--- config.mk ---
export PLATFORM = asap7
export DESIGN_NAME = div_unit
export DESIGN_NICKNAME = d
export VERILOG_FILES = /design/src/rtl/div_unit.sv
export SDC_FILE = /design/constraint.sdc
export NUM_CORES = 1
export LEC_CHECK = 0
export ABC_AREA = 1
export BUFFER_PORTS_ARGS = -buffer_cell BUFx4_ASAP7_75t_R
export CAP_MARGIN = 10
export CORE_UTILIZATION = 40
export CORNER = TC
export DETAILED_ROUTE_END_ITERATION = 8
export GPL_ROUTABILITY_DRIVEN = 0
export SLEW_MARGIN = 30
export SYNTH_ARGS = -nofsm -noshare
export SYNTH_HDL_FRONTEND = slang
export SYNTH_SLANG_ARGS = --single-unit
--- constraint.sdc ---
# times in ps, capacitances in fF
create_clock -name clk_i -period 359 [get_ports clk_i]
set_clock_uncertainty 5 [all_clocks]
set_input_delay 17.95 -clock clk_i [delete_from_list [all_inputs] [get_ports clk_i]]
set_output_delay 17.95 -clock clk_i [all_outputs]
set_load 1 [all_outputs]
--- src/rtl/div_unit.sv ---
// div_unit: iterative radix-2 divider for RV32M DIV/DIVU/REM/REMU.
//
// Produces one quotient bit per cycle from the magnitudes of the operands.
// Signs are fixed up on the way out. Divide-by-zero and signed overflow
// resolve to the RISC-V defined results. With EARLY_OUT=1 they finish in one
// cycle; otherwise they run the full XLEN iterations and still return the
// defined results.
//
// Ports:
//   clk_i     clock, all state updates on the rising edge
//   rst_i     synchronous active-high reset
//   start_i   request, accepted only while busy_o==0
//   op_i      00 DIV, 01 DIVU, 10 REM, 11 REMU (sampled on accept)
//   a_i       dividend (sampled on accept)
//   b_i       divisor (sampled on accept)
//   kill_i    abort the in-flight operation
//   busy_o    high in CALC and DONE
//   done_o    one-cycle pulse, result_o valid in that cycle
//   result_o  quotient or remainder, held until the next done_o

module div_unit #(
    parameter int unsigned XLEN      = 32,
    parameter bit          EARLY_OUT = 1'b1
) (
    input  logic            clk_i,
    input  logic            rst_i,
    input  logic            start_i,
    input  logic [1:0]      op_i,
    input  logic [XLEN-1:0] a_i,
    input  logic [XLEN-1:0] b_i,
    input  logic            kill_i,
    output logic            busy_o,
    output logic            done_o,
    output logic [XLEN-1:0] result_o
);

    localparam int unsigned CntW = (XLEN > 1) ? $clog2(XLEN) : 1;

    typedef enum logic [1:0] {StIdle, StCalc, StDone} state_e;

    state_e          state_q, state_d;
    logic [XLEN-1:0] rem_q, rem_d;
    logic [XLEN-1:0] quo_q, quo_d;
    logic [XLEN-1:0] b_abs_q, b_abs_d;
    logic [XLEN-1:0] a_q, a_d;
    logic [XLEN-1:0] result_q, result_d;
    logic [CntW-1:0] cnt_q, cnt_d;
    logic            is_rem_q, is_rem_d;
    logic            div0_q, div0_d;
    logic            ovf_q, ovf_d;
    logic            neg_quo_q, neg_quo_d;
    logic            neg_rem_q, neg_rem_d;

    // Request decode (valid only in the accept cycle)
    logic            in_signed;
    logic            in_a_neg, in_b_neg;
    logic [XLEN-1:0] in_a_abs, in_b_abs;
    logic            in_div0, in_ovf;

    assign in_signed = ~op_i[0];
    assign in_a_neg  = in_signed & a_i[XLEN-1];
    assign in_b_neg  = in_signed & b_i[XLEN-1];
    assign in_a_abs  = in_a_neg ? (~a_i + 1'b1) : a_i;
    assign in_b_abs  = in_b_neg ? (~b_i + 1'b1) : b_i;
    assign in_div0   = (b_i == '0);
    assign in_ovf    = in_signed & (a_i == {1'b1, {(XLEN-1){1'b0}}}) & (b_i == '1);

    // One restoring step. The partial remainder stays below |b|, so the
    // shifted value needs one extra bit. The top bit of the difference is
    // the borrow.
    logic [XLEN:0] rem_sh;
    logic [XLEN:0] rem_trial;
    logic          trial_ok;

    assign rem_sh    = {rem_q, quo_q[XLEN-1]};
    assign rem_trial = rem_sh - {1'b0, b_abs_q};
    assign trial_ok  = ~rem_trial[XLEN];

    // Final value with special cases and sign fix-up
    logic [XLEN-1:0] res_final;

    always_comb begin
        res_final = '0;
        if (div0_q) begin
            res_final = is_rem_q ? a_q : '1;
        end else if (ovf_q) begin
            res_final = is_rem_q ? '0 : {1'b1, {(XLEN-1){1'b0}}};
        end else if (is_rem_q) begin
            res_final = neg_rem_q ? (~rem_q + 1'b1) : rem_q;
        end else begin
            res_final = neg_quo_q ? (~quo_q + 1'b1) : quo_q;
        end
    end

    always_comb begin
        state_d   = state_q;
        rem_d     = rem_q;
        quo_d     = quo_q;
        b_abs_d   = b_abs_q;
        a_d       = a_q;
        result_d  = result_q;
        cnt_d     = cnt_q;
        is_rem_d  = is_rem_q;
        div0_d    = div0_q;
        ovf_d     = ovf_q;
        neg_quo_d = neg_quo_q;
        neg_rem_d = neg_rem_q;

        case (state_q)
            StIdle: begin
                // A kill in the same cycle drops the request.
                if (start_i && !kill_i) begin
                    a_d       = a_i;
                    b_abs_d   = in_b_abs;
                    quo_d     = in_a_abs;
                    rem_d     = '0;
                    cnt_d     = CntW'(XLEN - 1);
                    is_rem_d  = op_i[1];
                    div0_d    = in_div0;
                    ovf_d     = in_ovf;
                    neg_quo_d = in_a_neg ^ in_b_neg;
                    neg_rem_d = in_a_neg;
                    state_d   = (EARLY_OUT && (in_div0 || in_ovf)) ? StDone : StCalc;
                end
            end
            StCalc: begin
                if (kill_i) begin
                    state_d = StIdle;
                end else begin
                    quo_d = {quo_q[XLEN-2:0], trial_ok};
                    rem_d = trial_ok ? rem_trial[XLEN-1:0] : rem_sh[XLEN-1:0];
                    if (cnt_q == '0) begin
                        state_d = StDone;
                    end else begin
                        cnt_d = cnt_q - 1'b1;
                    end
                end
            end
            StDone: begin
                // A killed op still shows done_o this cycle but leaves the
                // held result untouched.
                if (!kill_i) begin
                    result_d = res_final;
                end
                state_d = StIdle;
            end
            default: state_d = StIdle;
        endcase
    end

    always_ff @(posedge clk_i) begin
        if (rst_i) begin
            state_q   <= StIdle;
            rem_q     <= '0;
            quo_q     <= '0;
            b_abs_q   <= '0;
            a_q       <= '0;
            result_q  <= '0;
            cnt_q     <= '0;
            is_rem_q  <= 1'b0;
            div0_q    <= 1'b0;
            ovf_q     <= 1'b0;
            neg_quo_q <= 1'b0;
            neg_rem_q <= 1'b0;
        end else begin
            state_q   <= state_d;
            rem_q     <= rem_d;
            quo_q     <= quo_d;
            b_abs_q   <= b_abs_d;
            a_q       <= a_d;
            result_q  <= result_d;
            cnt_q     <= cnt_d;
            is_rem_q  <= is_rem_d;
            div0_q    <= div0_d;
            ovf_q     <= ovf_d;
            neg_quo_q <= neg_quo_d;
            neg_rem_q <= neg_rem_d;
        end
    end

    assign busy_o   = (state_q != StIdle);
    assign done_o   = (state_q == StDone);
    assign result_o = (state_q == StDone) ? res_final : result_q;

endmodule

# Word level (Yosys, flattened, before mapping)
# Index checks and enable logic that the tools add are counted.
# op_classes
addsub,6
n_eq_ne,8
mux,26
bitwise,12
reduce_logical,13
# op_table
cell,count
$mux W32,15
$add A32 B1 Y32 const B,4
$not A32 Y32,4
$pmux W32 S2,2
$eq A32 B32 Y1 const B,2
$sub A33 B32 Y33,1
$logic_not A32 Y1,1
$mux W5,3
$pmux W5 S2,1
$mux W2,4
$ne A2 B2 Y1 const B,3
$reduce_and A2 Y1,3
$logic_not A5 Y1,1
$sub A5 B1 Y5 const B,1
$and A1 B1 Y1,4
$pmux W2 S2,1
$reduce_and A4 Y1,1
$reduce_bool A2 Y1,2
$ne A3 B3 Y1 const B,1
$not A1 Y1,3
$reduce_and A3 Y1,1
$eq A2 B1 Y1 const B,1
$eq A2 B2 Y1 const B,1
$logic_not A2 Y1,1
4 further kinds,4
# word_totals
register_bits,172
inputBits,70
out_inout_bits,34

# Depth between registers and ports, before layout
# Gate-level depths: netlist of run 1.
# depth
word_depth,7
depth_mapped,16

# Least setup slack after synthesis of run 1
# Ideal clock, no wire load.
# synth_path
path_type,register to register
from,register quo_q[31]
to,register rem_q[27]
setup_ps,21.6
arrival_ps,367.2
required_time_ps,332.4
path_slack_ps,-34.8
stages_incl_launch_ff,17
path_buffers,2
cell_sequence,DFFHQNx1 BUFx2 INVx1 NOR2x1 FAx1 INVx1 NOR2x1 OAI21x1 OAI21x1 NAND2x1 AOI21x1 OAI21x1 NAND2x2 BUFx6f AOI21x1 NAND2x1 AOI21x1
# synth_via
elab_chain_cells,4
# synth_lines
element,line,source
from (decl),43,"logic [XLEN-1:0] quo_q, quo_d;"
from (signal assigned),168,quo_q <= quo_d;
$sub A33 B32 Y33,76,"assign rem_trial = rem_sh - {1'b0, b_abs_q};"
$mux W32,131,rem_d = trial_ok ? rem_trial[XLEN-1:0] : rem_sh[XLEN-1:0];
$mux W32,127,if (kill_i) begin
$pmux W32 S2,109,case (state_q)
to (signal assigned),167,rem_q <= rem_d;
to (decl),42,"logic [XLEN-1:0] rem_q, rem_d;"
# No other way between the ends. The select of a mux whose other input is x is not followed.
# A chain may end at the register's enable or synchronous reset.

# Worst setup path after layout of run 1
# layout_path
from,register rem_q[3]
to,output result_o[15]
# layout_via
elab_chain_cells,7
# layout_lines
element,line,source
$not A32 Y32,89,res_final = neg_rem_q ? (~rem_q + 1'b1) : rem_q;
$add A32 B1 Y32,89,
$mux W32,89,
$mux W32,88,end else if (is_rem_q) begin
$mux W32,86,end else if (ovf_q) begin
$mux W32,84,if (div0_q) begin
$mux W32,183,assign result_o = (state_q == StDone) ? res_final : result_q;
to (decl),34,output logic [XLEN-1:0] result_o
# No other way between the ends.

==> impl_metrics.yaml, run 1 <==
run_status:
  status: "complete, but fails checks"
  violated_checks: "setup timing"
timing:
  rsz0062_at_grt: "true"
  worst_slew_margin_rel_pct: 56.2
  tightestPinTransition_ps: 140
  max_freq_ghz: 2.29
  post-route-worst-setup-slack_ps: -77.4
  hold_viol_final: 0
  final-setup-viol-count: 63
  hold-worst-slack_ps: 3.61
  period_share_pct: 122
  report.final.slew_viol_count: 0
  timing.setup.tns_ps: -2562
  period_minus_slack_ps: 436
cts:
  cts.reportedPaths.clkPinSlew_ps: 17
  clock_path_buffers: 2
  cts.htree.levels: 4
  cts.root.buffer_cell: "BUFx8_ASAP7_75t_R"
  cts_tree: "done"
  worst_skew_pair.late_latency_ps: 86
  cts_sinks: 172
  numCtsBuffers: 17
detailed_routing:
  route.antenna.remaining_nets: 0
  vias: 21100
  wl_m2_um: 2840
  post_dr_vias_cell: 7.40
  detail_route.wirelength_um: 7060
  drc: 0
  dr_wl_m3_um: 3350
  m4_wire_len_um: 740
  drtPass1Iterations: 6
  drt-wirelength-per-cell_um: 2.47
  drt_initial_violations: 369
final_layout:
  filler_cell_count: 3090
  layout.area.seq_um2: 50.2
  final_nets: 2737
  antenna_cells_inserted: 0
  post_route_cells_drive_above_1_share_pct: 40.3
  multiInputGateArea_um2: 173
  syn2layout_area_growth_pct: 27.2
floorplanning:
  rows: 90
  io_pins: 104
  die-width_um: 26.6
  chipHeight_um: 26.6
  initial_core_utilization_pct: 40.5
  floorplan_core_area_um2: 596
  die_area_um2: 705
critical_path:
  crit_family: "simple AND/OR/NAND/NOR gates"
  cell_breakdown_of_the_critical_path: "NAND2x1 > NOR2x1 > NAND2x1 > INVx1 > NAND2x1 > INVx1 > NAND2x1 > OR2x2 > OAI21x1 > BUFx3 > OAI21x1 > AOI21x1 > AOI21x1 > BUFx4f"
  worstPathBufferInverterCount: 4
  reg2reg_to: "rem_q[29]$_SDFFE_PP0P_"
  path_class: "reg -> out"
  timing.critical_path.slowest_cell_delay_ps: 59
  cp_data_required_time_ps: 336
  cpMostUsedCell: "NAND2x1_ASAP7_75t_R"
  signal_arrival_time_at_the_worst_endpoint_ps: 413
  worst-r2r-setup-slack_ps: -28
  worstSetupEndpointType: "output pin"
  worst_path_max_delay_cell: "DFFHQNx1_ASAP7_75t_R"
  crit_path_max_fanout: 3
  worst_r2r_startpoint: "rem_q[7]$_SDFFE_PP0P_"
  setup.worst_path.start_class: "flip-flop"
  reg2reg_depth: 15
logic_synthesis:
  synth_seq_cells: 172
  post_synth_fa_ha_maj_area_fraction_pct: 0.248
  synth_comb_area_leader: "compound AO/OA/AOI/OAI gates"
  yosys.cell_count.top_type: "AOI21x1_ASAP7_75t_R"
  post_synth_inst_count: 2143
  ys_seq_area_share_pct: 20.8
  syn_area_um2: 241
  synth_cell_type_count: 40
  synth_top_flop_cell: "DFFHQNx1_ASAP7_75t_R"
  post_synth_and_or_nand_nor_area_fraction_pct: 26.6
  synth-xor-area-share_pct: 7.12
  post_syn_area_per_cell_um2: 0.113
  area_fraction_of_the_dominant_cell_type_after_synthesis_pct: 20.8
  synth-warning-count: 1
  async_flop_share_pct: 0
  synth_commonest_cells: "333 x AOI21x1_ASAP7_75t_R, 265 x NAND2x1_ASAP7_75t_R, 227 x INVx1_ASAP7_75t_R"
  share_of_the_synthesized_area_in_compound_gates_ao_oa_aoi_oai_pct: 36.6
  synth.largest_area_cell: "DFFHQNx1_ASAP7_75t_R"
  syn-num-nets: 2214
  yosys-top-cells-area: "DFFHQNx1_ASAP7_75t_R 21%, AOI21x1_ASAP7_75t_R 16%, NAND2x1_ASAP7_75t_R 9.6%"
min_path:
  hold_class: "in -> reg"
  hold_path_startpoint: "a_i[11]"
  min_path_cells: 5
  min_delay_worst_endpoint: "a_q[11]$_SDFFE_PP0P_"
placement:
  hpwl_um: 5560
  port_buffers: 103
grt:
  grt_first_pass_wirelength_um: 10500
  overall_global_routing_resource_usage_pct: 12.0
  grt_overflow_total: 0
  first_global_vias: 18400
  maximum_number_of_pins_on_one_net_before_global_route_repair: 66
power:
  cellPowerDensity_nw_per_um2: 7450
  worst_vdd_rail_ir_drop_uv: 3900
  p_leak_nw: 327
job:
  max_cap_violations: 0
cell usage in the layout, fill, tap and decap left out, types with 33 or more instances in the layout:
master / n
AND3x1_ASAP7_75t_R: 43
BUFx3_ASAP7_75t_R: 329
OA21x2_ASAP7_75t_R: 121
OAI21x1_ASAP7_75t_R: 136
XNOR2x2_ASAP7_75t_R: 33
INVx1_ASAP7_75t_R: 206
BUFx4_ASAP7_75t_R: 72
AOI21x1_ASAP7_75t_R: 333
DFFHQNx1_ASAP7_75t_R: 169
AO21x1_ASAP7_75t_R: 187
BUFx4f_ASAP7_75t_R: 33
XOR2x2_ASAP7_75t_R: 73
AND2x2_ASAP7_75t_R: 78
NOR2x1_ASAP7_75t_R: 167
NAND2x1_ASAP7_75t_R: 252
BUFx6f_ASAP7_75t_R: 50
BUFx2_ASAP7_75t_R: 147
flip-flops by register name, summed over array words and instances (netlist names), 2 cells and up:
name      count
a_q          32
quo_q        32
b_abs_q      32
state_q       2
result_q     32
cnt_q         5
rem_q        32
worst reg2reg max path, stage delays in order, from the launching register on:
cell and delay [ps]:
DFFHQNx1_ASAP7_75t_R 58, BUFx3_ASAP7_75t_R 25, BUFx6f_ASAP7_75t_R 17, XNOR2x2_ASAP7_75t_R 40, NAND2x1_ASAP7_75t_R 18, NOR2x1_ASAP7_75t_R 21, NAND2x2_ASAP7_75t_R 21, INVx2_ASAP7_75t_R 11
NAND2x1_ASAP7_75t_R 15, AOI21x1_ASAP7_75t_R 18, OAI21x1_ASAP7_75t_R 21, NAND2x2_ASAP7_75t_R 25, BUFx6f_ASAP7_75t_R 31, AOI21x1_ASAP7_75t_R 16, NAND2x1_ASAP7_75t_R 14, AOI21x1_ASAP7_75t_R 13
worst max path at each step:
stage,endpoint,cells past startpoint,from
finish,result_o[15],14,rem_q[3]$_SDFFE_PP0P_
detailed placement,result_o[21],13,rem_q[10]$_SDFFE_PP0P_
floorplan,rem_q[27]$_SDFFE_PP0P_,13,rem_q[21]$_SDFFE_PP0P_
global placement,result_o[21],13,rem_q[10]$_SDFFE_PP0P_
CTS,result_o[31],13,rem_q[10]$_SDFFE_PP0P_
global route,result_o[21],13,rem_q[10]$_SDFFE_PP0P_
cell families (layout without fill, tap and decap cells):
kind of cell | count (synthesis) | in the layout
fa+ha+maj | 4 | 4
flops | 172 | 172
simple gates | 687 | 687
compound gates | 810 | 810
buf+inv | 363 | 899
xor+xnor | 107 | 107
where the power goes:
part | switching (mW) | total (mW) | leakage [nW] | internal [mW]
Clock | 0.268 | 0.704 | 12.1 | 0.435
Sequential | 0.0367 | 0.661 | 38.5 | 0.625
Combinational | 0.484 | 0.921 | 277 | 0.436
Total | 0.789 | 2.29 | 327 | 1.50
routing by layer:
| metal | up-vias | share of wire [%] | GRT usage [%] |
|---|---|---|---|
| M5 | 0 | 1.9 | 2.20 |
| M1 | 8141 | - | - |
| M7 | - | 0 | 0 |
| M4 | 125 | 10 | 3.34 |
| M6 | 0 | 0 | 0 |
| M3 | 1185 | 47 | 23.3 |
| M2 | 11700 | 40 | 29.6 |
layout make-up:
class / count / share of cell area [%]
inverter: 233 / 3.48
clock inverter: 7 / 0.375
multi-input combinational: 1608 / 56.5
clock buffer: 25 / 2.33
sequential: 172 / 16.4
timing repair buffer: 634 / 19.2
tap: 180 / 1.71
timing repair:
item / CTS / global route
endpoints found under the setup margin: 65 / 67
hold buffers: 140 / 4
cloned: 3 / 0
gates resized for setup: 95 / 47
pin swaps: 94 / 115
setup buffers: 62 / 46
endpoints found under the hold margin: 98 / 6
through the flow:
step	area [um2]	cells	worst slack [ps]	utilization (%)	power [mW]
3_3_place_gp	273	2576	-11.2	45.8	1.49
6_report	307	2859	-77.4	51.5	2.29
5_1_grt	307	2859	-94.7	51.5	2.35
3_5_place_dp	273	2576	-10.8	45.8	1.49
2_1_floorplan	241	2143	-20.5	-	1.27
4_1_cts	301	2811	-87.3	50.4	2.25
No activity file was read; power rests on OpenSTA's default activity.
==> run 2: changes to the inputs <==
Settings changed: ABC_CLOCK_PERIOD_IN_PS set to 359, CORE_UTILIZATION 40 to 57, PLACE_DENSITY set to 0.8.
==> run 2 against run 1 <==
The flow still finishes with violations (setup timing). Die area decreased by 28%. Non-clock buffer count down 15. Sequential power is 0.6% lower. Worst setup slack got worse by 21 ps. Maximum frequency decreased by 4.7%. Total power down 7.1%. Combinational power down 0.7%. Cell count decreased by 1.6%. Count of clock-buffer cells in the layout rose by 1. Global-route usage increased by 4.0 points. Clock power is 22% lower. Critical path type unchanged.
==> impl_metrics.yaml, run 2 (synthesized netlist as in run 1, its figures left out) <==
run_status:
  violated_checks: "setup timing"
  status: "complete, but fails checks"
grt:
  grt_first_pass_wirelength_um: 10400
  grt_overflow_total: 0
  overall_global_routing_resource_usage_pct: 16.0
  first_global_vias: 19300
  maximum_number_of_pins_on_one_net_before_global_route_repair: 85
floorplanning:
  die_area_um2: 509
  initial_core_utilization_pct: 58.0
  rows: 75
  io_pins: 104
  floorplan_core_area_um2: 416
  chipHeight_um: 22.6
  die-width_um: 22.6
cts:
  worst_skew_pair.late_latency_ps: 90
  cts_tree: "done"
  cts_sinks: 172
  numCtsBuffers: 17
  clock_path_buffers: 2
  cts.reportedPaths.clkPinSlew_ps: 18
  cts.root.buffer_cell: "BUFx4_ASAP7_75t_R"
  cts.htree.levels: 4
critical_path:
  cell_breakdown_of_the_critical_path: "NAND2x2 > NOR2x1 > NAND2x1 > BUFx6f > BUFx6f > BUFx6f > NOR2x2 > XOR2x2 > AO21x1 > AOI22x1 > OA21x2 > AOI21x1 > BUFx4f"
  reg2reg_depth: 15
  worst-r2r-setup-slack_ps: -45
  path_class: "reg -> out"
  worst_path_max_delay_cell: "DFFHQNx1_ASAP7_75t_R"
  crit_path_max_fanout: 3
  worstSetupEndpointType: "output pin"
  worstPathBufferInverterCount: 4
  crit_family: "compound AO/OA/AOI/OAI gates"
  timing.critical_path.slowest_cell_delay_ps: 63
  cp_data_required_time_ps: 336
  crit_cells: 13
  setup.worst_path.start_class: "flip-flop"
  signal_arrival_time_at_the_worst_endpoint_ps: 435
  cpMostUsedCell: "BUFx6f_ASAP7_75t_R"
detailed_routing:
  vias: 21500
  detail_route.wirelength_um: 6880
  drc: 0
  route.antenna.remaining_nets: 0
  drtPass1Iterations: 5
  drt-wirelength-per-cell_um: 2.44
  drt_initial_violations: 399
  post_dr_vias_cell: 7.64
power:
  worst_vdd_rail_ir_drop_uv: 3250
  p_leak_nw: 317
  cellPowerDensity_nw_per_um2: 7040
timing:
  max_freq_ghz: 2.18
  rsz0062_at_grt: "true"
  post-route-worst-setup-slack_ps: -98.8
  report.final.slew_viol_count: 0
  hold-worst-slack_ps: 4.34
  hold_viol_final: 0
  tightestPinTransition_ps: 264
  final-setup-viol-count: 65
  timing.setup.tns_ps: -3324
  period_share_pct: 128
  period_minus_slack_ps: 458
  worst_slew_margin_rel_pct: 17.5
placement:
  hpwl_um: 5090
  setup_slack_after_placement_ps: -14.1
  port_buffers: 103
  place_area_um2: 270
final_layout:
  final_cell_mix: "333 x AOI21x1_ASAP7_75t_R, 301 x BUFx3_ASAP7_75t_R, 250 x NAND2x1_ASAP7_75t_R"
  layout_commonest_cell: "AOI21x1_ASAP7_75t_R"
  final_nets: 2722
  finalInstanceArea_um2: 302
  syn2layout_area_growth_pct: 25.0
  post_route_cells_drive_above_1_share_pct: 39.7
  antenna_cells_inserted: 0
  final_core_utilization_pct: 72.6
min_path:
  hold_class: "in -> reg"
  min_path_cells: 6
job:
  max_cap_violations: 0
[run 2: cell types whose count changed in the layout (fill, tap and decap cells not counted), sizes merged]
cell / previous run / this run
BUF: 659 / 645
CKINVDC: 2 / 3
INV: 238 / 236
[run 2: worst reg2reg max path, delay by kind of cell (launching register included)]
kind                   cells  stage delay, ps
AO/OA/AOI/OAI              4              69
buffers and inverters      4              89
AND/OR/NAND/NOR            6             117
flip-flops                 1              63
XOR/XNOR                   1              39
[run 2: cell type report]
| class | instances | area, um2 |
|---|---|---|
| tap | 150 | 4.37 |
| multi-input combinational | 1608 | 173 |
| clock buffer | 26 | 5.23 |
| sequential | 172 | 50.2 |
| timing repair buffer | 619 | 56.6 |
| inverter | 233 | 10.6 |
| clock inverter | 6 | 1.28 |
| fill | 1842 | 114 |
[run 2: through the flow]
step | instances | power (mW)
final | 2814 | 2.12
after global routing | 2814 | 2.17
after CTS | 2776 | 2.08
after detailed placement | 2527 | 1.48
after global placement | 2527 | 1.47
after floorplan | 2143 | 1.27
[run 2: final timing paths]
kind | start | endpoint
worst max-delay path | rem_q[0]$_SDFFE_PP0P_ | result_o[13]
worst min-delay path | a_i[4] | quo_q[5]$_SDFFE_PP0P_
worst max register to register | rem_q[10]$_SDFFE_PP0P_ | rem_q[18]$_SDFFE_PP0P_
worst min register to register | a_q[12]$_SDFFE_PP0P_ | a_q[12]$_SDFFE_PP0P_
[run 2: layer usage]
metal  up-vias  wire length [um]  global-route usage (%)
M1        8115                 -                       -
M7           -                 0                       0
M2       11500              2370                    38.3
M6           0                 0                       0
M3        1739              3290                    31.6
M5           0               180                    3.21
M4         121              1030                    4.90
[run 2: power breakdown]
group | total [mW] | switching (mW) | leakage [nW] | internal, mW
logic | 0.915 | 0.485 | 270 | 0.430
clock network | 0.550 | 0.239 | 8.63 | 0.312
registers | 0.657 | 0.0356 | 38.6 | 0.621
total | 2.12 | 0.759 | 317 | 1.36
[run 2: timing repair]
item / CTS / global route
setup buffers: 50 / 39
gates cloned: 4 / 2
endpoints found under the setup margin: 66 / 66
hold buffers: 166 / 2
hold endpoints to repair: 107 / 2
pin swaps: 109 / 72
resized for setup: 90 / 43
==> run 3: changes to the inputs <==
Settings changed: ABC_CLOCK_PERIOD_IN_PS 359 to 460, BUFFER_PORTS_ARGS -buffer_cell BUFx4_ASAP7_75t_R to not set, CORE_UTILIZATION 57 to 65, DONT_BUFFER_PORTS set to 1, PLACE_DENSITY 0.8 to 0.84.
Clock period 359 ps to 460 ps, I/O delays scaled along.
==> run 3 against run 2 <==
The run still ends with setup timing unresolved. Core utilization rose by 1.6 points. Sequential power fell by 21%. Non-clock buffer count fell by 242. Cell area fell by 9.4%. Cell count fell by 8.9%. Register-to-register slack improved by 53 ps. First-iteration DRC count rose by 0.75%. Sequential share of layout area rose by 1.8 points. Total power fell by 25%. Wire length fell by 1.7%. Critical path type unchanged. Via count fell by 1.1%.
==> impl_metrics.yaml, run 3 (synthesized netlist as in run 1, its figures left out) <==
timing:
  hold-worst-slack_ps: 2.85
  worst_slew_margin_rel_pct: 44.1
  post-route-worst-setup-slack_ps: -1.16
  period_minus_slack_ps: 461
  period_share_pct: 100
  report.final.slew_viol_count: 0
  final-setup-viol-count: 1
  max_freq_ghz: 2.17
  hold_viol_final: 0
  tightestPinTransition_ps: 179
  rsz0062_at_grt: "true"
final_layout:
  layout_commonest_cell: "AOI21x1_ASAP7_75t_R"
  multiInputGateArea_um2: 171
  syn2layout_area_growth_pct: 13.3
  final_core_utilization_pct: 74.1
  filler_cell_count: 1594
  final_nets: 2480
  post_route_cells_drive_above_1_share_pct: 32.6
  final_cell_mix: "333 x AOI21x1_ASAP7_75t_R, 284 x BUFx2_ASAP7_75t_R, 259 x NAND2x1_ASAP7_75t_R"
  layout.area.seq_um2: 50.4
  antenna_cells_inserted: 0
grt:
  first_global_vias: 18700
  top_usage_layer: "M2"
  grt_overflow_total: 0
  gr-usage-m4_pct: 6.65
  maximum_number_of_pins_on_one_net_before_global_route_repair: 136
  grt.m3_usage_pct: 36.1
  overall_global_routing_resource_usage_pct: 17.6
  global_route.usage.m2_pct: 39.0
  grt_first_pass_wirelength_um: 10100
power:
  p_int_mw: 1.02
  pwr-share-clk_pct: 29.6
  net-switching-power_mw: 0.574
  worst_vdd_rail_ir_drop_uv: 3770
  cellPowerDensity_nw_per_um2: 5850
  sequentialPowerShare_pct: 32.5
  combPwrFrac_pct: 37.9
  sw_frac_of_total_pct: 35.9
  p_leak_nw: 261
  report.power.total_mw: 1.60
run_status:
  violated_checks: "setup timing"
  status: "complete, but fails checks"
detailed_routing:
  route.antenna.remaining_nets: 0
  drtPass1Iterations: 4
  drt-wirelength-per-cell_um: 2.64
  drt_initial_violations: 402
  vias: 21300
  post_dr_vias_cell: 8.29
  drc: 0
  detail_route.wirelength_um: 6760
floorplanning:
  die_area_um2: 452
  initial_core_utilization_pct: 65.4
  die-width_um: 21.3
  floorplan_core_area_um2: 369
  chipHeight_um: 21.3
  io_pins: 104
  rows: 71
critical_path:
  cp_data_required_time_ps: 432
  signal_arrival_time_at_the_worst_endpoint_ps: 433
  reg2reg_depth: 13
  worstSetupEndpointType: "output pin"
  cpMostUsedCell: "NAND2x1_ASAP7_75t_R"
  path_class: "reg -> out"
  worstPathBufferInverterCount: 0
  worst-r2r-setup-slack_ps: 9
  crit_path_max_fanout: 5
  crit_cells: 12
  cell_breakdown_of_the_critical_path: "NAND2x1 > NOR2x1 > NAND2x1 > NOR2x1 > AND2x4 > NAND3x2 > AND2x2 > OAI21x1 > NAND2x1 > NAND2x1 > AOI21x1 > AOI21x1"
  crit_family: "simple AND/OR/NAND/NOR gates"
  timing.critical_path.slowest_cell_delay_ps: 65
  setup.worst_path.start_class: "flip-flop"
  worst_path_max_delay_cell: "DFFHQNx1_ASAP7_75t_R"
cts:
  cts_tree: "done"
  cts.root.buffer_cell: "BUFx4_ASAP7_75t_R"
  clock_path_buffers: 2
  worst_skew_pair.late_latency_ps: 90
  cts.htree.levels: 4
  numCtsBuffers: 17
  cts.reportedPaths.clkPinSlew_ps: 21
  cts_sinks: 172
placement:
  hpwl_um: 4720
  port_buffers: 0
  setup_slack_after_placement_ps: 25.7
min_path:
  min_path_cells: 5
  hold_class: "in -> reg"
job:
  max_cap_violations: 0
run 3: cell type report:
class	instances	area share [%]
flip-flops and latches	172	18.4
repair buffers	377	11.1
multi-input cells	1608	62.7
clock inverters	6	0.304
clock buffers	25	2.18
inverters	233	3.80
well taps	142	1.52
run 3: repair_timing:
item / 4_1_cts / 5_1_grt
hold buffers: 279 / 5
endpoints found under the setup margin: 23 / 16
endpoints found under the hold margin: 171 / 38
pin swaps: 1 / 10
gates cloned: 0 / 0
setup buffers: 9 / 28
run 3: path summary, 6_finish.rpt:
path,start,end
worst max-delay path,quo_q[1]$_SDFFE_PP0P_,result_o[29]
worst min-delay path,a_i[30],a_q[30]$_SDFFE_PP0P_
worst max register to register,b_abs_q[1]$_SDFFE_PP0P_,rem_q[24]$_SDFFE_PP0P_
worst min register to register,a_q[14]$_SDFFE_PP0P_,a_q[14]$_SDFFE_PP0P_
run 3: worst register-to-register path: stages (launching register included):
cell and delay (ps):
DFFHQNx1_ASAP7_75t_R 71, INVx1_ASAP7_75t_R 33, FAx1_ASAP7_75t_R 41, INVx1_ASAP7_75t_R 29
NOR2x1_ASAP7_75t_R 18, OAI21x1_ASAP7_75t_R 15, OAI21x1_ASAP7_75t_R 32, NAND2x1_ASAP7_75t_R 17
AOI21x1_ASAP7_75t_R 21, OAI21x1_ASAP7_75t_R 17, NAND2x2_ASAP7_75t_R 77, AOI21x1_ASAP7_75t_R 38
NAND2x1_ASAP7_75t_R 20, AOI21x1_ASAP7_75t_R 11
run 3: layer usage:
layer,share of wire (%),routed length [um]
M5,2.8,191
M6,0.074,5
M2,31,2100
M3,49,3300
M4,17,1160
M7,0,0
run 3: metrics by stage:
step / setup TNS (ps) / std cells / instance area (um2)
final: -1.16 / 2563 / 273
after global routing: -16.2 / 2563 / 273
after CTS: 0 / 2526 / 268
after detailed placement: 0 / 2207 / 240
after global placement: 0 / 2205 / 239
after floorplan: 0 / 2143 / 241
run 3: power by group through the flow:
stage / logic (mW) / clock network [mW] / registers [mW]
floorplan: 0.467 / 0 / 0.526
global route: 0.622 / 0.482 / 0.520
CTS: 0.578 / 0.468 / 0.519
global placement: 0.502 / 0 / 0.534
detailed placement: 0.509 / 0 / 0.535
finish: 0.605 / 0.473 / 0.519
